`src/rtl/serializer_arbiter.sv`:
```
// Round-robin arbiter feeding one shared serializer from NUM_REQ requesters.
// Optional offer timeout: define SER_ARB_TIMEOUT_EN.
module serializer_arbiter #(
  parameter int NUM_REQ        = 4,
  parameter int DATA_WIDTH     = 8,
  parameter int TIMEOUT_CYCLES = 64,
  localparam int ID_W          = $clog2(NUM_REQ)
) (
  input  logic                          clk_i,
  input  logic                          rst_n_i,
  input  logic [NUM_REQ*DATA_WIDTH-1:0] req_data_i,
  input  logic [NUM_REQ-1:0]            req_valid_i,
  output logic [NUM_REQ-1:0]            req_ready_o,
  output logic [DATA_WIDTH-1:0]         ser_data_o,
  output logic                          ser_valid_o,
  input  logic                          ser_ready_i,
  output logic [ID_W-1:0]               grant_id_o,
  output logic                          busy_o,
  output logic [15:0]                   tx_count_o,
  output logic                          timeout_o
);

  typedef enum logic {
    IDLE  = 1'b0,
    OFFER = 1'b1
  } state_t;

  state_t                state;
  state_t                state_nxt;
  logic [ID_W-1:0]       last_grant;
  logic [ID_W-1:0]       winner;
  logic [ID_W-1:0]       pos;
  logic                  found;
  logic [DATA_WIDTH-1:0] win_data;
  logic                  xfer;
  logic                  expire;

  // search begins one past the last grant and wraps
  always_comb begin
    found  = 1'b0;
    winner = '0;
    pos    = '0;
    for (int i = 1; i <= NUM_REQ; i++) begin
      pos = ID_W'((int'(last_grant) + i) % NUM_REQ);
      if (!found && req_valid_i[pos]) begin
        found  = 1'b1;
        winner = pos;
      end
    end
  end

  always_comb begin
    win_data = '0;
    for (int k = 0; k < NUM_REQ; k++) begin
      if (winner == ID_W'(k)) begin
        win_data = req_data_i[k*DATA_WIDTH +: DATA_WIDTH];
      end
    end
  end

  assign xfer = (state == OFFER) && ser_ready_i;

  always_ff @(posedge clk_i or negedge rst_n_i) begin
    if (!rst_n_i) begin
      state <= IDLE;
    end else begin
      state <= state_nxt;
    end
  end

  always_comb begin
    state_nxt = state;
    unique case (state)
      IDLE: begin
        if (found) state_nxt = OFFER;
      end
      OFFER: begin
        if (xfer || expire) state_nxt = IDLE;
      end
      default: state_nxt = IDLE;
    endcase
  end

  always_comb begin
    req_ready_o = '0;
    ser_valid_o = 1'b0;
    busy_o      = 1'b0;
    unique case (state)
      IDLE: begin
        if (found && rst_n_i) req_ready_o[winner] = 1'b1;
      end
      OFFER: begin
        ser_valid_o = 1'b1;
        busy_o      = 1'b1;
      end
      default: ;
    endcase
  end

  always_ff @(posedge clk_i or negedge rst_n_i) begin
    if (!rst_n_i) begin
      ser_data_o <= '0;
      grant_id_o <= '0;
      last_grant <= ID_W'(NUM_REQ - 1);
      tx_count_o <= '0;
    end else begin
      if (state == IDLE && found) begin
        ser_data_o <= win_data;
        grant_id_o <= winner;
        last_grant <= winner;
      end
      if (xfer) tx_count_o <= tx_count_o + 16'd1;
    end
  end

`ifdef SER_ARB_TIMEOUT_EN
  localparam int CNT_W = $clog2(TIMEOUT_CYCLES);

  logic [CNT_W-1:0] wait_cnt;
  logic             timeout_q;

  // a transfer on the last allowed cycle beats the drop
  assign expire = (state == OFFER) && !ser_ready_i &&
                  (wait_cnt == CNT_W'(TIMEOUT_CYCLES - 1));

  always_ff @(posedge clk_i or negedge rst_n_i) begin
    if (!rst_n_i) begin
      wait_cnt  <= '0;
      timeout_q <= 1'b0;
    end else begin
      timeout_q <= expire;
      if (state == IDLE) begin
        wait_cnt <= '0;
      end else if (!ser_ready_i) begin
        wait_cnt <= wait_cnt + 1'b1;
      end
    end
  end

  assign timeout_o = timeout_q;
`else
  assign expire    = 1'b0;
  assign timeout_o = 1'b0;
`endif

endmodule

```
`config.mk`:
```
export PLATFORM = asap7
export DESIGN_NAME = serializer_arbiter
export DESIGN_NICKNAME = d
export VERILOG_FILES = /design/src/rtl/serializer_arbiter.sv
export SDC_FILE = /design/constraint.sdc
export NUM_CORES = 1
export LEC_CHECK = 0
export ABC_AREA = 1
export ABC_CLOCK_PERIOD_IN_PS = 350
export CAP_MARGIN = 40
export CORE_MARGIN = 1.5
export CORE_UTILIZATION = 45
export CORNER = TC
export DETAILED_ROUTE_END_ITERATION = 7
export DONT_BUFFER_PORTS = 1
export SETUP_SLACK_MARGIN = 50.0
export SLEW_MARGIN = 15
export SYNTH_ARGS = -nofsm -noshare
export SYNTH_HDL_FRONTEND = slang
export SYNTH_SLANG_ARGS = --single-unit
```
`constraint.sdc`:
```
# times in ps, capacitances in fF
create_clock -name clk_i -period 350 [get_ports clk_i]
set_input_delay 17.5 -clock clk_i [delete_from_list [all_inputs] [get_ports clk_i]]
set_output_delay 17.5 -clock clk_i [all_outputs]
set_load 2 [all_outputs]
```
After elaboration in Yosys (flattened, before gate mapping)
Index checks and enable logic that the tools add are counted.

Bits in registers: 29. Latch bits: 0. Bits in writable memories: 0. Bits in read-only memories: 0. Memories kept: 0.

Add/sub/neg operators: 5. Multiply operators: 0. Div/mod/pow operators: 0. $lt $le $gt $ge: 6. Equality and inequality tests: 3. Shift operators: 0. Muxes and demuxes: 28. Bitwise operators: 1. Reductions and logical operators: 11.

Operators with widths (number): 2-to-1 mux 8 bit (4); adder 16 x 1 -> 16 bit, second input constant (1); less-than comparator 2 x 3 -> 1 bit, second input constant (5); 2-to-1 mux 1 bit (12); binary-select mux 1 bit (select 2 bit) (4); 2-to-1 mux 2 bit (4); 2-to-1 mux 4 bit (2); logical AND 1 bit (7); adder 2 x 1 -> 2 bit, second input constant (2); adder 2 bit, second input constant (2); equality test 2 bit, second input constant (2); logical NOT 1 bit (3); demux 1 bit (select 2 bit) (1); equality test 2 x 1 -> 1 bit, second input constant (1); greater-or-equal comparator 2 x 1 -> 1 bit, second input constant (1); logical NOT 2 bit (1); case mux 1 bit (2 select lines) (1); NOT 1 bit (1).

Longest topological paths before layout
Gate-level depths: netlist of the first run.

Depth in word-level cells: 19. Mapped depth: 13. Gate-level depth less buffers: 12.

Least setup slack after synthesis of the first run
Ideal clock, no wire load.

Path type: register to register. From: register last_grant[0]. To: register ser_data_o[0]. Arrival time: 305.0 ps. Required time: 326.4 ps. Setup slack: 21.4 ps. Cell stages (with the launch flop): 14. Clock period less this slack: 328.6 ps. Path through: DFFASRHQNx1 -> BUFx6f -> INVx4 -> NAND2x2 -> NAND2x2 -> NOR2x2 -> INVx2 -> NOR2x1 -> AND2x2 -> OAI21x1 -> BUFx6f -> AND3x1 -> NOR3x1 -> AOI21x1.

Word-level cells in the longest chain between the ends: 18. Elaborated cells between the ends (all ways): 35. Those cells by class: add/sub: 4; eq/ne: 3; mux: 20; reduce/logical: 8.

RTL lines: start: declaration (line 30) `logic [ID_W-1:0] last_grant;`; start signal: assignment (line 104) `last_grant <= ID_W'(NUM_REQ - 1);`; start signal: assignment (line 110) `last_grant <= winner;`; adder 2 x 1 -> 2 bit (line 44) `pos = ID_W'((int'(last_grant) + i) % NUM_REQ);`; binary-select mux 1 bit (select 2 bit) (line 45) `if (!found && req_valid_i[pos]) begin`; 2-to-1 mux 1 bit (implied by the code) (line 45); 2-to-1 mux 1 bit (line 45); logical NOT 1 bit (line 45); logical AND 1 bit (line 45); 2-to-1 mux 1 bit (line 45); logical NOT 1 bit (line 45); logical AND 1 bit (line 45); 2-to-1 mux 1 bit (line 45); logical NOT 1 bit (line 45); logical AND 1 bit (line 45); 2-to-1 mux 2 bit (line 45); logical NOT 2 bit (line 55) `if (winner == ID_W'(k)) begin`; 2-to-1 mux 8 bit (4 in a row) (line 55); end signal: assignment (line 108) `ser_data_o <= win_data;`; end: declaration (line 14) `output logic [DATA_WIDTH-1:0] ser_data_o,`.

Parallel ways exist; a longest one is shown, timed or not. The select of a mux whose other input is x is not followed. A chain may end at the register's enable or synchronous reset.

Final worst setup path of the first run
From: register last_grant[0]. To: register ser_data_o[5].

Same word-level chain as after synthesis.

==> flow_summary_export.csv, run 1 <==
group,metric,value,unit
placement,dp_slack,2.53,ps
worst_setup_path,critPathLaunchType,"flop",
worst_setup_path,reg2reg_setup_slack,-1,ps
floorplan,die_x,11.5,um
drt,num_vias,2363,
timing,rsz0062_at_grt,"true",
yosys,yosys_register_bits,29,
worst_setup_path,end_kind,"flop",
drt,ant_nets,0,
run_status,violations,"setup timing",
run_status,run_status,"finished with violations",
clock_network,clkLatencyLatePin,50,ps
timing,skew,4.42,ps
clock_network,cts.sinks,29,
worst_setup_path,r2r-start,"last_grant[0]$_DFFE_PN1P_",
timing,finalCriticalPeriod,351,ps
global_route,grt_pass1_wl,1120,um
timing,drv_slew,0,
yosys,ys_warn_count,1,
min_path,worstHoldPathCells,4,
power,p_int,517,uW
timing,setup_violations,5,
layout,layoutNonFillerInstCount,429,
worst_setup_path,arrival,384,ps
layout,fillCellCount,380,
yosys,synth.avg_cell_area,0.124,um^2
worst_setup_path,cp_data_required_time,383,ps
global_route,grt_usage,6.54,%
min_path,min_to,"ser_data_o[3]$_DFFE_PN0P_",
power,p_per_area,23400,nW/um^2
min_path,min_path_type,"input pin to flop",
clock_network,clock_path_buffers,2,
placement,place_inst,352,
yosys,synth_cell_types,23,
power,power_switching_share,48.1,%
worst_setup_path,r2r-end,"ser_data_o[5]$_DFFE_PN0P_",
floorplan,dieArea,132,um^2
min_path,min-delay-start,"req_data_i[19]",
yosys,yosysSeqAreaShare,33.8,%
timing,hold_viol,0,
worst_setup_path,slowest_stage,"DFFASRHQNx1",
drt,dr.pass1.iters,2,
timing,worst_pin_slew,133,ps
worst_setup_path,critical_path.max_stage_delay,64,ps
floorplan,start_util,45.8,%
placement,post-dp-hpwl,500,um
power,pwr-share-clk,8.1,%
layout,final_area,42.7,um^2
yosys,synth.area.top_cells,"DFFASRHQNx1, NOR3x1, NOR2x1",
timing,worst_slack,-1.19,ps
yosys,synth_top_cell_area_share,33.8,%
timing,tns,-3.56,ps
placement,gp_congestion,0.516,
power,pwr-share-comb,73.1,%
timing,slew_headroom,58.6,%
layout,drive_gt1_share,35.4,%
worst_setup_path,crit_chain,"BUFx6f, INVx6, NAND2x2, NAND2x2, NOR2x2, INVx2, NOR2x1, AND2x2, OAI21x1, BUFx6f, BUFx3, AND3x1, NOR3x1, AOI21x1",
floorplan,pin_count,72,
clock_network,clk_pin_slew,30,ps
worst_setup_path,rr_worst_depth,14,
global_route,grt_pass1_vias,2399,
floorplan,core_region_area,71.0,um^2
yosys,synthCells,263,
timing,fmax,2.85,GHz
power,seqPwrFrac,18.7,%
drt,wl_per_cell,1.65,um
layout,antenna_cells,0,
layout,area_growth,31.3,%
drt,postRouteWirelength,709,um
layout,regArea,11.0,um^2
placement,dpl-instance-area,35.6,um^2
clock_network,cts_made_buffers,5,
run,maxCapViolCount,0,
worst_setup_path,crit_fanout,8,
layout,multi_input_area,18.1,um^2
global_route,overflow,0,
floorplan,die_h,11.5,um
drt,dr.first_iter.drc_count,37,
global_route,grt_start_max_net_pins,30,
power,p_leak,0.0298,uW
floorplan,num_rows,31,
power,vdd_drop_max,6.99,mV
yosys,syn-cell-area,32.5,um^2
timing,finalCritPeriodShare,100,%
clock_network,cts_root_buffer,"BUFx2",
yosys,synth_top_cell_by_area,"DFFASRHQNx1",
drt,vias_per_cell,5.51,
worst_setup_path,crit_type,"flop to flop",
layout,nNetsFinal,405,
placement,io_buffer_count,0,
clock_network,cts_tree,"done",
clock_network,htreeDepth,2,
power,p_sw,480,uW
drt,drc,0,
-- through the flow --
step	hold slack (ps)	utilization (%)	total power (uW)
after floorplan	-9.17	-	748
after global placement	-2.88	50.2	803
after detailed placement	-3.21	50.2	807
after CTS	0.264	59.2	987
after global routing	1.29	60.1	1040
final	1.76	60.1	997
-- worst max-delay path, delay by kind of cell (launching register included) --
kind | cells | cell delay (ps)
buffers and inverters | 5 | 104
AOI/OAI and AO/OA | 2 | 40
DFF | 1 | 64
and+or+nand+nor | 7 | 122
-- power groups by stage --
stage	Sequential [uW]	Combinational (uW)	Clock (uW)
floorplan	187	561	0
global placement	190	614	0
detailed placement	190	616	0
CTS	186	718	82.8
global route	189	766	85.8
finish	186	729	81.2
-- metal layers --
metal	up-vias	global-route usage (%)	wire, um
M2	1236	12.6	258
M1	968	-	-
M4	37	2.97	71
M7	-	0	0
M6	0	0	0
M3	122	13.9	340
M5	0	2.36	39
-- worst max path at each step --
stage                         startpoint                         to  slack, ps  depth (start not counted)
2_1_floorplan  last_grant[0]$_DFFE_PN1P_  ser_data_o[2]$_DFFE_PN0P_         22                         13
3_5_place_dp   last_grant[0]$_DFFE_PN1P_  ser_data_o[5]$_DFFE_PN0P_          3                         12
4_1_cts        last_grant[0]$_DFFE_PN1P_             req_ready_o[0]         -1                         11
3_3_place_gp   last_grant[0]$_DFFE_PN1P_  ser_data_o[5]$_DFFE_PN0P_          9                         12
6_report       last_grant[0]$_DFFE_PN1P_  ser_data_o[5]$_DFFE_PN0P_         -1                         14
5_1_grt        last_grant[0]$_DFFE_PN1P_             req_ready_o[1]        -15                          9
-- timing repair --
action	CTS	global route
setup buffers	14	4
endpoints found under the setup margin	18	17
hold buffers	50	1
pin swaps	12	8
cloned	0	0
resized for setup	13	4
hold endpoints to repair	39	1
-- flip-flops by register name (all words and copies together) (netlist names) --
| register | flops |
|---|---|
| grant_id_o | 2 |
| tx_count_o | 16 |
| last_grant | 2 |
| ser_data_o | 8 |
| state | 1 |
-- synth_stat cells --
cell         number
INVx4             1
OAI21x1           7
INVx2             2
NAND2x2           4
BUFx6f            3
AND4x1            5
AND3x1           10
NAND3x1           3
NAND2x1          21
BUFx3             2
OA21x2            7
TIELOx1           1
XOR2x2           15
AO21x1           12
AOI21x1          11
BUFx2             5
NOR3x1           20
INVx1            61
TIEHIx1           1
NOR2x2            1
AND2x2            6
DFFASRHQNx1      29
NOR2x1           36
-- logic make-up (layout without fill, tap and decap cells) --
logic type / Yosys count / after routing / synth area share, %
compound gates: 37 / 37 / 11.9
flops: 29 / 29 / 33.8
simple gates: 106 / 106 / 34.8
xor+xnor: 15 / 15 / 7.40
buf+inv: 74 / 150 / 11.8
other cells: 2 / 30 / 0.269
-- layout make-up --
type | count | share of cell area (%)
Multi-Input combinational cell | 158 | 42.3
Sequential cell | 29 | 25.8
Timing Repair Buffer | 78 | 15.6
Inverter | 64 | 6.87
Tap cell | 62 | 4.24
Tie cell | 30 | 3.07
Clock buffer | 8 | 2.15
-- placed cells by master (no fill, tap or decap), types with 2 or more instances in the layout --
cell type | Yosys | layout
INVx1 | 61 | 59
BUFx2 | 5 | 56
NOR2x1 | 36 | 34
DFFASRHQNx1 | 29 | 29
TIEHIx1 | 1 | 29
NOR3x1 | 20 | 20
BUFx3 | 2 | 19
NAND2x1 | 21 | 18
XOR2x2 | 15 | 15
AO21x1 | 12 | 12
AOI21x1 | 11 | 11
AND3x1 | 10 | 9
NAND2x2 | 4 | 7
OAI21x1 | 7 | 7
OA21x2 | 7 | 7
BUFx6f | 3 | 7
AND4x1 | 5 | 5
AND2x2 | 6 | 5
INVx2 | 2 | 4
NOR2x2 | 1 | 3
NAND3x1 | 3 | 3
BUFx8 | 0 | 2
Note: power is estimated with default switching activity, not from simulation.
==> run 2: changes to the inputs <==
--- a/config.mk
+++ b/config.mk
@@ -5,7 +5,6 @@
 export SDC_FILE = /design/constraint.sdc
 export NUM_CORES = 1
 export LEC_CHECK = 0
-export ABC_AREA = 1
 export ABC_CLOCK_PERIOD_IN_PS = 350
 export CAP_MARGIN = 40
 export CORE_MARGIN = 1.5
==> run 2 against run 1 <==
- the run now ends clean
- sequential power is 15% lower
- synthesized cell count shrank 25%
- sequential cell count is the same
- maximum frequency increased by 20%
- first-iteration DRC count is 81% higher
- clock power down 4.7%
- critical endpoint is now ser_data_o[7]$_DFFE_PN0P_
==> flow_summary_export.csv, run 2 <==
group,metric,value,unit
run_status,run_status,"finished clean",
timing,setup_violations,0,
yosys,synthCells,196,
global_route,grt_pass1_wl,902,um
worst_setup_path,cp_data_required_time,392,ps
timing,hold_viol,0,
yosys,ys.flop_type,"DFFASRHQNx1",
timing,worst_pin_slew,137,ps
drt,vias_per_cell,6.82,
yosys,syn-cell-area,27.6,um^2
yosys,synth_top_cell_by_area,"DFFASRHQNx1",
yosys,synth.area.top_cells,"DFFASRHQNx1, OA211x2, AO221x1",
yosys,yosys-top-cells-count,"INVx1, DFFASRHQNx1, OA211x2",
layout,reg.largest.list,"tx_count_o (16), ser_data_o (8)",
layout,final_cell_mix,"INVx1, DFFASRHQNx1, TIEHIx1, OA211x2, AO221x1",
power,vdd_drop_max,2.31,mV
drt,num_vias,1977,
global_route,grt_pass1_vias,1787,
layout,regArea,11.0,um^2
placement,post-dp-hpwl,473,um
layout,nNetsFinal,272,
yosys,synth_top_cell_area_share,39.8,%
placement,io_buffer_count,0,
worst_setup_path,crit_type,"flop to flop",
layout,final_area,31.7,um^2
floorplan,num_rows,28,
clock_network,clock_path_buffers,2,
worst_setup_path,rr_worst_depth,7,
yosys,synth_cell_types,31,
floorplan,pin_count,72,
timing,finalCritPeriodShare,83.3,%
drt,dr.first_iter.drc_count,67,
layout,final_util,53.9,%
clock_network,clk_pin_slew,26,ps
yosys,yosys_register_bits,29,
timing,slew_headroom,57.2,%
layout,drive_gt1_share,30.3,%
clock_network,cts.sinks,29,
layout,area_growth,14.6,%
layout,mostFrequentLayoutCell,"INVx1",
yosys,async_flop_share,100,%
drt,drc,0,
layout,fillCellCount,328,
worst_setup_path,r2r-start,"last_grant[1]$_DFFE_PN1P_",
floorplan,die_h,10.8,um
placement,dpl-instance-area,29.6,um^2
worst_setup_path,critPathLaunchType,"flop",
clock_network,cts_tree,"done",
drt,route.m3.wl,264,um
drt,dr.pass1.iters,4,
placement,gp_congestion,0.558,
floorplan,core_region_area,58.8,um^2
min_path,worstHoldPathCells,2,
clock_network,htreeDepth,2,
worst_setup_path,end_kind,"flop",
drt,postRouteWirelength,575,um
timing,skew,4.41,ps
layout,antenna_cells,0,
global_route,grt_start_max_net_pins,30,
drt,m4WireLength,86,um
yosys,yosysSeqAreaShare,39.8,%
clock_network,cts_made_buffers,5,
timing,rsz0062_at_grt,"false",
run,maxCapViolCount,0,
placement,dp_slack,46.3,ps
power,p_per_area,13300,nW/um^2
layout,regMostFlops,"tx_count_o",
drt,wl_per_cell,1.98,um
worst_setup_path,arrival,334,ps
worst_setup_path,reg2reg_setup_slack,58,ps
min_path,min-delay-start,"req_data_i[11]",
min_path,min_path_type,"input pin to flop",
power,p_leak,0.0186,uW
worst_setup_path,crit_fanout,15,
layout,multi_input_area,13.9,um^2
floorplan,die_x,10.8,um
min_path,min_to,"ser_data_o[3]$_DFFE_PN0P_",
global_route,grt_usage,5.83,%
timing,finalCriticalPeriod,292,ps
floorplan,dieArea,117,um^2
yosys,synth.avg_cell_area,0.141,um^2
drt,ant_nets,0,
global_route,overflow,0,
yosys,synth_most_common_cell,"INVx1",
worst_setup_path,r2r-end,"ser_data_o[7]$_DFFE_PN0P_",
clock_network,clkLatencyLatePin,49,ps
timing,worst_slack,58.4,ps
clock_network,cts_root_buffer,"BUFx2",
timing,tns,0,ps
timing,drv_slew,0,
layout,largest_reg_flops,16,
floorplan,start_util,47.0,%
yosys,ys_warn_count,1,
timing,fmax,3.43,GHz
drt,wl_m2,188,um
-- run 2: changes by cell type in the layout (fill, tap and decap cells not counted), moves of 7 or more --
cell and delta:
OR3x1 +11, BUFx3 -10, XNOR2x2 +11, NAND2x1 -13, BUFx2 -45, NOR2x1 -33, XOR2x2 -15, NOR3x1 -20
INVx1 -25, OA211x2 +22, AOI21x1 -7, AO221x1 +15, NAND2x2 -7
-- run 2: cell type report --
class                      instances  area share [%]
tie                               30            4.14
timing repair buffer              16            4.33
inverter                          35            4.88
clock buffer                       8            2.90
sequential                        29            34.7
multi-input combinational        116            43.9
tap                               56            5.16
-- run 2: worst max-delay path by stage --
stage                                    startpoint                    endpoint  slack [ps]  cells after the start
final                     last_grant[1]$_DFFE_PN1P_   ser_data_o[7]$_DFFE_PN0P_          58                      7
after global routing      last_grant[1]$_DFFE_PN1P_   ser_data_o[4]$_DFFE_PN0P_          50                      7
after CTS                 last_grant[1]$_DFFE_PN1P_              req_ready_o[1]          51                      6
after detailed placement  tx_count_o[1]$_DFFE_PN0P_  tx_count_o[15]$_DFFE_PN0P_          46                      5
after global placement    tx_count_o[1]$_DFFE_PN0P_  tx_count_o[15]$_DFFE_PN0P_          51                      5
after floorplan           tx_count_o[1]$_DFFE_PN0P_  tx_count_o[15]$_DFFE_PN0P_          59                      5
-- run 2: critical path: stages (launching register included) --
cell	delay [ps]
DFFASRHQNx1	63
BUFx6f	25
AND2x2	24
AO21x1	31
AO221x2	41
BUFx3	28
AO221x1	33
OA211x2	37
-- run 2: stage by stage --
step / std cells / hold slack (ps) / power [uW]
2_1_floorplan: 224 / -9.17 / 321
3_3_place_gp: 269 / -5.15 / 330
3_5_place_dp: 269 / -3.19 / 332
4_1_cts: 288 / 1.57 / 424
5_1_grt: 290 / 0.218 / 439
6_report: 290 / 4.80 / 422
-- run 2: repair_timing --
item,in CTS,in global routing
hold buffers,5,1
gates resized for setup,1,0
hold endpoints to repair,32,6
endpoints found under the setup margin,12,4
setup buffers,6,1
-- run 2: routing by layer --
metal	share of wire (%)	global-route usage, %	vias up
M5	6.3	2.54	0
M6	0	0	0
M2	33	10.4	1080
M4	15	4.19	37
M3	46	11.5	120
M7	0	0	-
M1	-	-	740
-- run 2: power breakdown --
group | leakage [uW] | switching, uW | internal [uW]
logic | 0.0122 | 99.7 | 85.5
clock network | 0.00113 | 32.1 | 45.4
registers | 0.00529 | 21.0 | 138
total | 0.0186 | 153 | 269
-- run 2: cells by family (layout without fill, tap and decap cells) --
family	Yosys count	after routing	share of synthesized area, %
simple gates	38	38	12.7
compound gates	64	64	29.3
flops	29	29	39.8
other cells	2	30	0.317
xor+xnor	14	14	8.28
buf+inv	49	59	9.60
